==> src/rtl/arf192b080e1r1w0cbbehbaa4acw_port_sched.sv <==
// Write-port round-robin arbiter, read issue and clock-gate enables for the 192x80 1R1W array.
// Optional: ARF192B080_PORT_SCHED_BYPASS_EN forwards same-cycle write data to a hazard read.
module arf192b080e1r1w0cbbehbaa4acw_port_sched #(
    parameter int NREQ  = 4,
    parameter int AW    = 8,
    parameter int DW    = 80,
    parameter int DEPTH = 192,
    parameter int HOLD  = 2
) (
    input  logic                 clk,
    input  logic                 rst,
    input  logic [NREQ-1:0]      wr_req,
    input  logic [NREQ*AW-1:0]   wr_addr,
    input  logic [NREQ*DW-1:0]   wr_data,
    output logic [NREQ-1:0]      wr_gnt,
    input  logic                 rd_req,
    input  logic [AW-1:0]        rd_addr,
    output logic                 rd_gnt,
    output logic                 arr_wen,
    output logic [AW-1:0]        arr_waddr,
    output logic [DW-1:0]        arr_wdata,
    output logic                 arr_ren,
    output logic [AW-1:0]        arr_raddr,
    input  logic [DW-1:0]        arr_rdata,
    output logic                 rd_vld,
    output logic [DW-1:0]        rd_data,
    output logic                 wclk_en,
    output logic                 rclk_en,
    output logic                 addr_err
);

    localparam int PW = (NREQ > 1) ? $clog2(NREQ) : 1;
    localparam logic [PW:0] NR = (PW+1)'(NREQ);
    localparam logic [AW:0] DEP = (AW+1)'(DEPTH);
    localparam logic [2:0] HLD = 3'(HOLD);

`ifdef ARF192B080_PORT_SCHED_BYPASS_EN
    localparam logic BYP = 1'b1;
`else
    localparam logic BYP = 1'b0;
`endif

    logic [AW-1:0] wa [NREQ];
    logic [DW-1:0] wd [NREQ];

    for (genvar i = 0; i < NREQ; i++) begin : g_unpack
        assign wa[i] = wr_addr[i*AW +: AW];
        assign wd[i] = wr_data[i*DW +: DW];
    end

    logic [PW-1:0] ptr;
    logic [PW-1:0] gidx;
    logic [PW-1:0] nptr;
    logic [PW:0]   cand;
    logic          any_gnt;

    // Rotating search starting at ptr; first requester found wins.
    always_comb begin
        any_gnt = 1'b0;
        gidx    = '0;
        cand    = '0;
        for (int k = 0; k < NREQ; k++) begin
            cand = {1'b0, ptr} + (PW+1)'(k);
            if (cand >= NR) cand = cand - NR;
            if (!any_gnt && wr_req[cand[PW-1:0]]) begin
                any_gnt = 1'b1;
                gidx    = cand[PW-1:0];
            end
        end
        if (rst) any_gnt = 1'b0;
    end

    logic [AW-1:0] gaddr;
    logic [DW-1:0] gdata;
    logic          w_ok;
    logic          r_ok;
    logic          hazard;

    assign nptr   = (gidx == PW'(NREQ-1)) ? '0 : gidx + 1'b1;
    assign wr_gnt = any_gnt ? (NREQ'(1) << gidx) : '0;
    assign gaddr  = wa[gidx];
    assign gdata  = wd[gidx];
    assign w_ok   = any_gnt && ({1'b0, gaddr} < DEP);
    assign r_ok   = {1'b0, rd_addr} < DEP;
    assign hazard = rd_req && w_ok && (rd_addr == gaddr);

`ifdef ARF192B080_PORT_SCHED_BYPASS_EN
    assign rd_gnt = rd_req && !rst;
`else
    assign rd_gnt = rd_req && !hazard && !rst;
`endif

    logic          s1_vld, s1_ok, s1_byp;
    logic          s2_vld, s2_ok, s2_byp;
    logic [DW-1:0] byp_q;
    logic [2:0]    hcnt_w, hcnt_r;
    logic [2:0]    hw_nxt, hr_nxt;
    logic          r_issue;

    assign r_issue = rd_gnt && r_ok;
    assign hw_nxt  = arr_wen ? HLD : ((hcnt_w != 3'd0) ? hcnt_w - 3'd1 : 3'd0);
    assign hr_nxt  = arr_ren ? HLD : ((hcnt_r != 3'd0) ? hcnt_r - 3'd1 : 3'd0);

    always_ff @(posedge clk) begin
        if (rst) begin
            ptr       <= '0;
            arr_wen   <= 1'b0;
            arr_waddr <= '0;
            arr_wdata <= '0;
            arr_ren   <= 1'b0;
            arr_raddr <= '0;
            s1_vld    <= 1'b0;
            s1_ok     <= 1'b0;
            s1_byp    <= 1'b0;
            s2_vld    <= 1'b0;
            s2_ok     <= 1'b0;
            s2_byp    <= 1'b0;
            byp_q     <= '0;
            rd_vld    <= 1'b0;
            rd_data   <= '0;
            hcnt_w    <= '0;
            hcnt_r    <= '0;
            wclk_en   <= 1'b0;
            rclk_en   <= 1'b0;
            addr_err  <= 1'b0;
        end else begin
            if (any_gnt) ptr <= nptr;
            arr_wen <= w_ok;
            if (w_ok) begin
                arr_waddr <= gaddr;
                arr_wdata <= gdata;
            end
            arr_ren <= r_issue;
            if (r_issue) arr_raddr <= rd_addr;
            s1_vld <= rd_gnt;
            s1_ok  <= r_ok;
            s1_byp <= BYP && hazard && rd_gnt;
            s2_vld <= s1_vld;
            s2_ok  <= s1_ok;
            s2_byp <= s1_byp;
            // arr_wdata of a hazard write is live exactly while its read is in s1.
            if (s1_byp) byp_q <= arr_wdata;
            rd_vld <= s2_vld;
            if (s2_vld) begin
                rd_data <= !s2_ok ? '0 : (s2_byp ? byp_q : arr_rdata);
            end
            hcnt_w  <= hw_nxt;
            hcnt_r  <= hr_nxt;
            wclk_en <= w_ok || (hw_nxt != 3'd0);
            rclk_en <= r_issue || (hr_nxt != 3'd0);
            if ((any_gnt && !w_ok) || (rd_gnt && !r_ok)) addr_err <= 1'b1;
        end
    end

endmodule

==> config.mk <==
export PLATFORM = ihp-sg13g2
export DESIGN_NAME = arf192b080e1r1w0cbbehbaa4acw_port_sched
export DESIGN_NICKNAME = d
export VERILOG_FILES = /design/src/rtl/arf192b080e1r1w0cbbehbaa4acw_port_sched.sv
export SDC_FILE = /design/constraint.sdc
export NUM_CORES = 1
export LEC_CHECK = 0
export BUFFER_PORTS_ARGS = -buffer_cell sg13g2_buf_2
export CORE_MARGIN = 25
export CORE_UTILIZATION = 42
export CTS_CLUSTER_DIAMETER = 200
export DETAILED_ROUTE_END_ITERATION = 16
export PLACE_DENSITY = 0.8
export SYNTH_ARGS = -nofsm -noshare
export SYNTH_HDL_FRONTEND = slang
export SYNTH_SLANG_ARGS = --single-unit
==> constraint.sdc <==
create_clock -name clk -period 1.6 [get_ports clk]
set_input_delay 0.16 -clock clk [delete_from_list [all_inputs] [get_ports clk]]
set_output_delay 0.16 -clock clk [all_outputs]
set_load 0.01 [all_outputs]
==> key figures, run 1 <==
Floorplan
  – Chip height: 259 um
  – Core Footprint: 0.0424 mm2
  – # IOs: 634
  – Area of the die: 0.0669 mm2
  – Inserted tap cell count: 0
  – Starting density of the core: 43.1%
  – Row Count: 54
  – Die W: 259 um

Worst setup path
  – Longest individual stage delay on the worst path: 0.20 ns
  – Start point of the critical path: ptr[0]$_SDFFE_PP0P_
  – Combined buffer and inverter count along the critical path: 5
  – Capturing element of the worst setup path: rd_gnt
  – Cell family with the largest share of critical-path delay: simple AND/OR/NAND/NOR gates
  – Register-to-register setup slack: -0.41 ns
  – Reg-to-reg critical path startpoint: ptr[0]$_SDFFE_PP0P_
  – Register-to-Register Path Depth: 14
  – CP Depth: 14
  – Worst setup EP type: output port
  – CP cell instances: nor2b_1, a21o_1, a221oi_1, buf_2, buf_8, buf_2, mux4_1, xnor2_1, nand4_1, or3_1, buf_2, and2_2, nor2b_2, buf_2
  – Slowest cell on the critical path: or3_1
  – CP Data Required Time: 1.44 ns
  – Reg-to-Reg End: arr_raddr[7]$_SDFFE_PP0P_
  – Worst EP arrival: 2.15 ns
  – Crit path kind: reg2out
  – Cell repeated most along the worst path: buf_2
  – Startpoint kind of the worst setup timing path: flop
  – Largest fanout of any net on the critical path: 7

Power and ir drop
  – Relative contribution of combinational cells to total power: 27.5%
  – Switching share of power: 22.1%
  – Flop pwr share: 44.6%
  – Worst-case vdd ir drop: 0.00621 V
  – Switching Power: 0.00359 W
  – Static leakage power: 1030 nW
  – Tot Pwr: 0.0162 W
  – Total internal power: 0.0126 W
  – Portion of total power attributed to the clock network: 27.9%
  – Total power divided by cell area: 517 mW/mm2

Layout
  – Antenna diode count: 0
  – Most frequent cells in the layout: buf_2, tiehi, dfrbpq_1, buf_1, nand2_2
  – Final instance area: 0.0314 mm2
  – Fraction of layout cells with a size suffix above 1: 49.1%
  – Net count reported at finish: 2422
  – Commonest non-fill, non-tap cell in the layout: buf_2
  – Area Overhead vs Synth: 71.5%
  – Core utilization of the finished layout: 73.9%

Place
  – Final Wtd Congestion: 0.716
  – Detailed placement HPWL: 60.2 mm
  – # port buffers: 633
  – Minimum setup slack after placement: -0.441 ns
  – Instance area after placement: 0.0262 mm2

Clock tree
  – Maximum buffer depth of the clock tree: 3
  – Num Clock Sinks: 194
  – Buffer type at the clock tree root: buf_8
  – Clock tree from TritonCTS: done
  – H-tree levels: 5
  – Clock buffers created by TritonCTS: 49
  – Clock latency at the later pin of the worst-skew pair: 0.38 ns
  – CTS clock-pin slew for the worst setup and hold paths: 0.03 ns

Timing
  – Post-route clock skew: 0.0109 ns
  – Final setup violation count: 104
  – Unrepaired setup endpoints after global routing: true
  – Highest achievable clock rate: 434 MHz
  – Final-layout worst hold slack: -0.0186 ns
  – Min Clock Period, post-route: 2.31 ns
  – Count of endpoints failing hold in the final timing report: 1
  – Worst rel slew slack: 89.1%
  – Worst path setup slack after routing: -0.705 ns
  – Number of max-fanout violations in the final report: 1
  – Worst Tran Pin Value: 0.272 ns
  – Part of the cycle the worst path needs: 144%
  – Final Slew Violations: 0

Drt
  – Router iterations before antenna repair: 5
  – DRC viols: 0
  – Via total after detailed routing: 11900
  – Via count normalized by instance count: 6.02
  – Detailed Route Iter0 Violations: 990
  – Per-cell routed wire length: 39.8 um
  – Antenna Violating Nets Remaining: 0
  – Drt total wl: 78.5 mm

Status
  – Result of the run: finished, violations left
  – Violations in the final reports: negative hold slack, max-fanout violations, negative setup slack

Synth
  – Yosys warnings: 1
  – Synthesized cell area: 0.0183 mm2
  – Number of distinct library cell variants in the gate-level netlist after synthesis: 31
  – Number of flip-flops and latches in the synthesized netlist: 194
  – Sequential-to-total area share from yosys stat: 52.0%
  – Mean Syn Cell Area: 20.4 um2
  – Post-Syn Instances: 896

Global routing
  – First-pass GRT wire length: 104 mm
  – Congestion Overflow GR: 0
  – Initial antenna violation count: 0
  – Number of global-route vias before repair: 11900
  – Maximum number of pins on one net before global-route repair: 17
  – Global router's overall resource usage: 14.5%

Flow run
  – Max Cap Violations: 0

Hold path
  – Worst min-delay path class: in2reg
## worst register-to-register path, stage by stage (launching register included)
cell and delay [ns]:
dfrbpq_2 0.19, nor2b_1 0.04, a21o_1 0.11, a221oi_1 0.16
buf_2 0.13, buf_8 0.09, buf_2 0.09, mux4_1 0.16
xnor2_1 0.08, nand4_1 0.15, or3_1 0.20, buf_2 0.08
and2_2 0.09, buf_1 0.09, a221oi_1 0.19
## stage by stage
stage,TNS [ns],cells
finish,-27.78,1975
global route,-41.07,1975
CTS,-18.25,1959
detailed placement,-30.26,1809
global placement,-25.29,1808
floorplan,-0.618,1089
## layer usage
metal   routed length (um)  vias to the layer above  part of all wire, %  track usage [%]
Metal5                 165                        -                 0.21            0.115
Metal4                5800                        8                  7.4             1.59
Metal3               35500                      692                   45             23.4
Metal2               37100                     5729                   47             34.2
Metal1                   -                     5455                    -                -
## final cells by class
type,instances,area (um2)
multi-input combinational,602,8710
fill,1591,11100
clock inverter,2,10.9
timing repair buffer,917,10100
tie,194,1410
sequential,194,9510
inverter,17,103
clock buffer,49,1500
## synthesized netlist by cell type (all sizes together)
| library cell | number | area share [%] |
|---|---|---|
| nor2 | 94 | 3.7 |
| nand2 | 179 | 7.1 |
| and4 | 1 | 0.089 |
| nand3 | 5 | 0.25 |
| xnor2 | 8 | 0.64 |
| mux2 | 10 | 1.0 |
| a21oi | 100 | 5.0 |
| a221oi | 3 | 0.24 |
| dfrbpq | 194 | 52 |
| a22oi | 79 | 4.7 |
| nand2b | 2 | 0.099 |
| and2 | 3 | 0.16 |
| nand4 | 2 | 0.12 |
| nor4 | 8 | 0.54 |
| nor3 | 6 | 0.30 |
| or3 | 1 | 0.069 |
| nor2b | 11 | 0.55 |
| a21o | 1 | 0.069 |
| mux4 | 88 | 18 |
| buf | 82 | 4.4 |
| o21ai | 1 | 0.050 |
| tiehi | 1 | 0.040 |
| inv | 17 | 0.54 |
## power by group through the flow
stage	registers (W)	clock network, W	logic [W]
after global routing	0.00725	0.00476	0.00468
after global placement	0.00725	0	0.00334
after CTS	0.00721	0.00452	0.00367
final	0.00723	0.00453	0.00446
after detailed placement	0.00727	0	0.00339
after floorplan	0.00731	0	0.00199
## cell families after synthesis
family | share of synthesized area, %
muxes | 19.4
DFF | 52.0
and+or+nand+nor | 13.0
buffers and inverters | 4.94
AOI/OAI and AO/OA | 10.0
other | 0.0397
xor gates and xnor gates | 0.635
## worst min-delay path by stage
stage | from | to | slack (ns) | cells after the start
detailed placement | s1_ok$_SDFF_PP0_ | s2_ok$_SDFF_PP0_ | 0.26 | 1
global route | rd_addr[5] | arr_raddr[5]$_SDFFE_PP0P_ | 0.001 | 2
global placement | s1_ok$_SDFF_PP0_ | s2_ok$_SDFF_PP0_ | 0.25 | 1
CTS | rd_addr[5] | arr_raddr[5]$_SDFFE_PP0P_ | 0.001 | 2
finish | rst | ptr[1]$_SDFFE_PP0P_ | -0.02 | 2
floorplan | s1_ok$_SDFF_PP0_ | s2_ok$_SDFF_PP0_ | 0.25 | 1
## what timing repair did
item                                    in CTS  in global routing
hold buffers                                89                  1
hold endpoints to repair                    89                  1
pin swaps                                    8                 50
setup buffers                               10                 17
gates resized for setup                     46                253
endpoints found under the setup margin     104                105
## flip-flops by register name, summed over array words and instances (netlist names)
| name | flops |
|---|---|
| addr_err | 1 |
| arr_raddr | 8 |
| arr_ren | 1 |
| arr_waddr | 8 |
| arr_wdata | 80 |
| arr_wen | 1 |
| hcnt_r | 3 |
| hcnt_w | 3 |
| ptr | 2 |
| rclk_en | 1 |
| rd_data | 80 |
| rd_vld | 1 |
| s1_ok | 1 |
| s1_vld | 1 |
| s2_ok | 1 |
| s2_vld | 1 |
| wclk_en | 1 |
Power figures use the tool's default switching activity.
==> run 2, diff against run 1 <==
--- a/config.mk
+++ b/config.mk
@@ -5,6 +5,7 @@
 export SDC_FILE = /design/constraint.sdc
 export NUM_CORES = 1
 export LEC_CHECK = 0
+export ABC_AREA = 1
 export BUFFER_PORTS_ARGS = -buffer_cell sg13g2_buf_2
 export CORE_MARGIN = 25
 export CORE_UTILIZATION = 42
==> run 2 against run 1 <==
  * The flow finishes with violations (max-fanout violations, negative setup slack)
  * Cell area increased by 4.1%
  * Sequential power increased by 23%
  * Area after synthesis decreased by 1.8%
  * Final cell count increased by 15%
  * Synthesized cell count increased by 27%
  * Utilization increased by 3.7 points
  * Combinational power increased to 4.1 times the previous value
  * Via count increased by 26%
  * Highest routed layer unchanged
==> key figures, run 2 <==
Status
  – Result of the run: finished, violations left
  – Violations in the final reports: max-fanout violations, negative setup slack

Clock tree
  – CTS clock-pin slew for the worst setup and hold paths: 0.03 ns
  – Maximum buffer depth of the clock tree: 3
  – H-tree levels: 5
  – Buffer type at the clock tree root: buf_8
  – Clock buffers created by TritonCTS: 49
  – Num Clock Sinks: 194
  – Clock tree from TritonCTS: done
  – Clock latency at the later pin of the worst-skew pair: 0.38 ns

Worst setup path
  – Longest individual stage delay on the worst path: 0.21 ns
  – Worst EP arrival: 2.40 ns
  – Combined buffer and inverter count along the critical path: 6
  – Register-to-Register Path Depth: 25
  – Reg-to-Reg End: s1_vld$_SDFF_PP0_
  – Cell repeated most along the worst path: nor2_2
  – Largest fanout of any net on the critical path: 7
  – CP cell instances: buf_2, xnor2_1, nor2_2, nor2_2, nand2_2, nand3_1, nand2_2, buf_8, buf_1, nand3_1, nand2_1, nor2_2, buf_2, xnor2_1, nor2_1, nand3_1, inv_1, nor2_2, buf_8
  – Reg-to-reg critical path startpoint: ptr[0]$_SDFFE_PP0P_
  – Register-to-register setup slack: -0.95 ns
  – Startpoint kind of the worst setup timing path: flop
  – CP Data Required Time: 1.44 ns
  – Worst setup EP type: output port
  – Cell family with the largest share of critical-path delay: simple AND/OR/NAND/NOR gates
  – Crit path kind: reg2out
  – Slowest cell on the critical path: dfrbpq_2

Place
  – # port buffers: 633
  – Instance area after placement: 0.0260 mm2
  – Final Wtd Congestion: 0.726
  – Detailed placement HPWL: 62.0 mm

Layout
  – Net count reported at finish: 2722
  – Commonest non-fill, non-tap cell in the layout: buf_2
  – Fill cell total of the finished layout: 1435
  – Antenna diode count: 0
  – Largest registers: arr_wdata: 80 flops, rd_data: 80 flops
  – Fraction of layout cells with a size suffix above 1: 47.7%
  – Final instance area: 0.0326 mm2
  – Most frequent cells in the layout: buf_2, a22oi_1, tiehi, dfrbpq_1, buf_1
  – Area Overhead vs Synth: 81.7%

Timing
  – Post-route clock skew: 0.0181 ns
  – Final setup violation count: 108
  – Min Clock Period, post-route: 2.56 ns
  – Final-layout worst hold slack: 0.0877 ns
  – Unrepaired setup endpoints after global routing: true
  – Highest achievable clock rate: 391 MHz
  – Part of the cycle the worst path needs: 160%
  – Worst path setup slack after routing: -0.959 ns
  – Worst Tran Pin Value: 0.266 ns
  – Worst rel slew slack: 89.4%
  – Final Slew Violations: 0
  – Count of endpoints failing hold in the final timing report: 0
  – Number of max-fanout violations in the final report: 1

Synth
  – Post-synth top area cell: dfrbpq_1
  – Most numerous cell types in the synthesized netlist: a22oi_1, nor2_1, dfrbpq_1
  – Synthesized cell area: 0.0180 mm2
  – Most instantiated flip-flop cell in the synthesis netlist: dfrbpq_1
  – Share of the synthesized area in the top cell type: 53.0%
  – Number of flip-flops and latches in the synthesized netlist: 194
  – Yosys warnings: 1
  – Mean Syn Cell Area: 15.8 um2
  – Leading cell type by number of instances after synthesis: a22oi_1
  – Post-Syn Instances: 1136
  – Number of distinct library cell variants in the gate-level netlist after synthesis: 27
  – Most area-consuming cells after synthesis: dfrbpq_1, a22oi_1, a21oi_1
  – Sequential-to-total area share from yosys stat: 53.0%

Floorplan
  – Inserted tap cell count: 0
  – Core Footprint: 0.0420 mm2
  – Area of the die: 0.0659 mm2
  – Starting density of the core: 42.7%
  – # IOs: 634
  – Die W: 257 um
  – Chip height: 257 um
  – Row Count: 54

Drt
  – Via count normalized by instance count: 6.58
  – Antenna Violating Nets Remaining: 0
  – Router iterations before antenna repair: 5
  – Drt total wl: 93.9 mm
  – Detailed Route Iter0 Violations: 1700
  – Per-cell routed wire length: 41.3 um
  – DRC viols: 0
  – Via total after detailed routing: 15000

Flow run
  – Max Cap Violations: 0

Global routing
  – Initial antenna violation count: 0
  – Global router's overall resource usage: 15.8%
  – Congestion Overflow GR: 0
  – Number of global-route vias before repair: 13200
  – First-pass GRT wire length: 113 mm
  – Maximum number of pins on one net before global-route repair: 17

Power and ir drop
  – Tot Pwr: 0.0321 W
  – Worst-case vdd ir drop: 0.0207 V
  – Total power divided by cell area: 985 mW/mm2
  – Static leakage power: 970 nW

Hold path
  – Worst min-delay path class: in2reg
  – Worst Hold Endpoint: arr_raddr[7]$_SDFFE_PP0P_
  – Min-delay src: rd_addr[7]
  – Hold Path Stages: 4
## run 2: changes by cell type after synthesis, moves of 6 or more
| cell | change |
|---|---|
| a21oi_1 | +78 |
| a22oi_1 | +161 |
| buf_1 | +16 |
| inv_1 | +17 |
| mux4_1 | -88 |
| nand2_1 | -90 |
| nand2b_2 | +6 |
| nand3_1 | +17 |
| nor2_1 | +106 |
| nor2_2 | +10 |
| nor2b_1 | +8 |
| o21ai_1 | +9 |
## run 2: where the power goes
part | internal [W] | switching [W]
Sequential | 0.00829 | 0.000617
Clock | 0.00298 | 0.00170
Combinational | 0.00854 | 0.0100
## run 2: how the worst max path moves through the flow
stage / cells past startpoint / end / startpoint / slack (ns)
2_1_floorplan: 22 / arr_raddr[0]$_SDFFE_PP0P_ / ptr[0]$_SDFFE_PP0P_ / -0.27
3_3_place_gp: 23 / arr_raddr[7]$_SDFFE_PP0P_ / ptr[0]$_SDFFE_PP0P_ / -0.44
3_5_place_dp: 20 / arr_raddr[0]$_SDFFE_PP0P_ / ptr[0]$_SDFFE_PP0P_ / -0.56
4_1_cts: 19 / rd_gnt / ptr[0]$_SDFFE_PP0P_ / -0.70
5_1_grt: 20 / rd_gnt / ptr[0]$_SDFFE_PP0P_ / -1.11
6_report: 19 / rd_gnt / ptr[0]$_SDFFE_PP0P_ / -0.96
## run 2: final cells by class
type                    instances  area [um2]  share of cell area (%)
repair buffers                997       11400                    34.9
flip-flops and latches        194        9510                    29.1
clock inverters                 2        10.9                  0.0334
inverters                      35         225                   0.690
multi-input cells             804        8580                    26.3
tie cells                     194        1410                    4.32
clock buffers                  49        1500                    4.61
## run 2: through the flow
stage	setup WS, ns	instances	setup TNS (ns)	utilization (%)
after detailed placement	-0.558	2066	-47.85	61.9
after CTS	-0.701	2236	-49.88	71.1
after global placement	-0.437	2066	-39.14	61.9
final	-0.959	2275	-81.50	77.6
after global routing	-1.11	2275	-92.07	77.6
after floorplan	-0.275	1329	-14.04	-
## run 2: cells by family after synthesis
kind of cell           count (synthesis)  synth area share [%]
AO/OA/AOI/OAI                        429                  24.1
XOR/XNOR                               7                 0.566
buffers and inverters                137                  6.24
flip-flops                           194                  53.0
other                                  1                0.0404
AND/OR/NAND/NOR                      368                  16.1
## run 2: repair_timing
item                                   4_1_cts  5_1_grt
cloned                                       0        0
endpoints found under the hold margin       81        0
hold buffers                                81        0
setup endpoints to repair                  107      108
resized for setup                          106      359
setup buffers                               42       74
pin swaps                                   20       54
## run 2: metal layers
| layer | wire [um] | vias up | track usage [%] |
|---|---|---|---|
| Metal2 | 43600 | 7194 | 39.1 |
| Metal4 | 11700 | 52 | 1.86 |
| Metal1 | - | 6304 | - |
| Metal5 | 441 | - | 0.174 |
| Metal3 | 38200 | 1421 | 23.9 |
## run 2: worst reg2reg max path: cells and delay by family, from the launching register on
family | cells | stage delay (ns)
buf+inv | 12 | 1.03
simple gates | 11 | 0.97
xor+xnor | 2 | 0.22
flops | 1 | 0.21
==> run 3, diff against run 2 <==
--- a/config.mk
+++ b/config.mk
@@ -9,6 +9,7 @@
 export BUFFER_PORTS_ARGS = -buffer_cell sg13g2_buf_2
 export CORE_MARGIN = 25
 export CORE_UTILIZATION = 42
+export CTS_BUF_LIST = sg13g2_buf_16
 export CTS_CLUSTER_DIAMETER = 200
 export DETAILED_ROUTE_END_ITERATION = 16
 export PLACE_DENSITY = 0.8
==> run 3 against run 2 <==
  * The flow still finishes with violations (max-fanout violations, negative setup slack)
  * Largest cell class is now flip-flops and latches
  * Register-to-register slack improved by 0.22 ns
  * First-iteration DRC count is 45% lower
  * Count of clock-buffer cells in the layout unchanged
  * Cell area is 5.4% lower
  * Non-clock buffer count is 107 lower
  * Worst setup slack improved by 0.22 ns
  * Worst hold slack got worse by 0.027 ns
  * Die area unchanged
  * Critical path depth is 1 lower
  * Sequential cell count unchanged
==> key figures, run 3 (synthesized netlist as in run 2, its figures left out) <==
Status
  – Result of the run: finished, violations left
  – Violations in the final reports: max-fanout violations, negative setup slack

Power and ir drop
  – Switching share of power: 35.8%
  – Static leakage power: 1020 nW
  – Switching Power: 0.0111 W
  – Total power divided by cell area: 1000 mW/mm2
  – Flop pwr share: 28.6%
  – Tot Pwr: 0.0310 W
  – Worst-case vdd ir drop: 0.0223 V
  – Portion of total power attributed to the clock network: 20.1%
  – Total internal power: 0.0199 W
  – Relative contribution of combinational cells to total power: 51.2%

Floorplan
  – Die W: 257 um
  – Area of the die: 0.0659 mm2
  – Chip height: 257 um
  – # IOs: 634
  – Core Footprint: 0.0420 mm2
  – Inserted tap cell count: 0
  – Row Count: 54
  – Starting density of the core: 42.7%

Clock tree
  – H-tree levels: 5
  – Clock tree from TritonCTS: done
  – Maximum buffer depth of the clock tree: 3
  – Num Clock Sinks: 194
  – Clock latency at the later pin of the worst-skew pair: 0.30 ns
  – CTS Hold Bufs: 0
  – CTS clock-pin slew for the worst setup and hold paths: 0.02 ns
  – Buffer type at the clock tree root: buf_16
  – Clock buffers created by TritonCTS: 49

Timing
  – Worst rel slew slack: 90.8%
  – Highest achievable clock rate: 428 MHz
  – Final setup violation count: 107
  – Final Slew Violations: 0
  – Count of endpoints failing hold in the final timing report: 0
  – Setup_tns: -61.65 ns
  – Part of the cycle the worst path needs: 146%
  – Unrepaired setup endpoints after global routing: true
  – Min Clock Period, post-route: 2.34 ns
  – Number of max-fanout violations in the final report: 1
  – Post-route clock skew: 0.0193 ns
  – Worst path setup slack after routing: -0.738 ns
  – Worst Tran Pin Value: 0.232 ns

Drt
  – Highest metal layer used by the detailed router: Metal5
  – Via total after detailed routing: 13100
  – Drt total wl: 77.6 mm
  – Routed length on Metal3: 34.8 mm
  – Per-cell routed wire length: 35.8 um
  – Antenna Violating Nets Remaining: 0
  – Wire length on Metal4: 5.65 mm
  – DRC viols: 0
  – Via count normalized by instance count: 6.03
  – Router iterations before antenna repair: 5
  – Post-route Metal2 wirelength: 37.0 mm
  – Detailed Route Iter0 Violations: 934

Place
  – # port buffers: 633
  – Instance area after placement: 0.0260 mm2
  – Final Wtd Congestion: 0.726
  – Detailed placement HPWL: 62.0 mm

Layout
  – Most frequent cells in the layout: buf_2, a22oi_1, tiehi, dfrbpq_1, nor2_1
  – Area Overhead vs Synth: 71.9%
  – Final instance area: 0.0309 mm2
  – Largest registers: arr_wdata: 80 flops, rd_data: 80 flops
  – Commonest non-fill, non-tap cell in the layout: buf_2
  – Net count reported at finish: 2615
  – Antenna diode count: 0
  – Fraction of layout cells with a size suffix above 1: 46.4%
  – Core utilization of the finished layout: 73.5%

Worst setup path
  – Startpoint kind of the worst setup timing path: flop
  – CP Data Required Time: 1.44 ns
  – Largest fanout of any net on the critical path: 5
  – Worst EP arrival: 2.18 ns
  – Longest individual stage delay on the worst path: 0.20 ns
  – Slowest cell on the critical path: dfrbpq_2
  – Cell repeated most along the worst path: nor2_2
  – CP cell instances: buf_2, xnor2_1, nor2_2, o21ai_1, nand3_1, buf_2, nor2_2, buf_2, nand2_1, nand2_1, nor2_2, xnor2_1, nand2_1, nor2b_1, nand3_1, inv_1, nor2_2, buf_8
  – Combined buffer and inverter count along the critical path: 5
  – Cell family with the largest share of critical-path delay: simple AND/OR/NAND/NOR gates
  – Crit path kind: reg2out
  – Worst setup EP type: output port

Global routing
  – Global router's overall resource usage: 14.4%
  – Number of global-route vias before repair: 12500
  – Maximum number of pins on one net before global-route repair: 17
  – First-pass GRT wire length: 103 mm
  – Congestion Overflow GR: 0
  – Initial antenna violation count: 0

Flow run
  – Max Cap Violations: 0

Hold path
  – Worst min-delay path class: in2reg
run 3: changes by cell type in the layout (fill, tap and decap cells not counted), moves of 11 or more:
cell / delta
a21oi_1: +33
a21oi_2: -33
buf_1: -11
buf_16: +14
buf_8: -29
dlygate4sd3_1: -81
nor2_1: +31
nor2_2: -31
run 3: path summary, 6_finish.rpt:
kind / depth (start not counted) / slack [ns] / start / endpoint
worst max-delay path: 18 / -0.74 / ptr[0]$_SDFFE_PP0P_ / rd_gnt
worst min-delay path: 3 / 0.06 / arr_rdata[62] / rd_data[62]$_SDFFE_PP0P_
worst max register to register: 22 / -0.73 / ptr[0]$_SDFFE_PP0P_ / arr_raddr[0]$_SDFFE_PP0P_
worst min register to register: 1 / 0.27 / s1_ok$_SDFF_PP0_ / s2_ok$_SDFF_PP0_
run 3: worst reg2reg max path: stages (launching register included):
cell and delay [ns]:
dfrbpq_2 0.20, buf_2 0.09, xnor2_1 0.13, nor2_2 0.08, o21ai_1 0.16, nand3_1 0.19
buf_2 0.13, nor2_2 0.12, buf_2 0.13, nand2_1 0.05, nand2_1 0.05, nor2_2 0.04
xnor2_1 0.07, nand2_1 0.06, nor2b_1 0.06, nand3_1 0.11, buf_1 0.09, buf_1 0.06
buf_2 0.08, nand3_1 0.05, buf_2 0.14, nand2b_2 0.05, nor2b_1 0.07
run 3: area by class of cell:
class | count | area (um2)
fill | 1689 | 11200
clock inverter | 2 | 10.9
tie | 194 | 1410
inverter | 35 | 225
multi-input combinational | 804 | 8290
timing repair buffer | 890 | 9210
clock buffer | 49 | 2220
sequential | 194 | 9510
run 3: what timing repair did:
item | CTS | global route
setup buffers | 47 | 36
pin swaps | 20 | 34
setup endpoints to repair | 107 | 108
gates resized for setup | 232 | 108
run 3: power groups by stage:
| stage | Sequential (W) | Combinational, W | Clock (W) |
|---|---|---|---|
| floorplan | 0.00891 | 0.00645 | 0 |
| detailed placement | 0.00879 | 0.0110 | 0 |
| global route | 0.00894 | 0.0169 | 0.00647 |
| global placement | 0.00874 | 0.0108 | 0 |
| CTS | 0.00882 | 0.0142 | 0.00625 |
| finish | 0.00887 | 0.0159 | 0.00623 |
run 3: through the flow:
| step | worst slack (ns) | instances | hold WS, ns |
|---|---|---|---|
| 2_1_floorplan | -0.275 | 1329 | 0.246 |
| 3_3_place_gp | -0.437 | 2066 | 0.257 |
| 3_5_place_dp | -0.558 | 2066 | 0.259 |
| 4_1_cts | -0.616 | 2156 | 0.0186 |
| 5_1_grt | -0.923 | 2168 | 0.00162 |
| 6_report | -0.738 | 2168 | 0.0605 |
run 3: per-layer routing:
metal	GRT usage, %	vias up
Metal1	-	6076
Metal2	34.7	6202
Metal3	23.2	776
Metal4	0.920	18
Metal5	0.0895	-
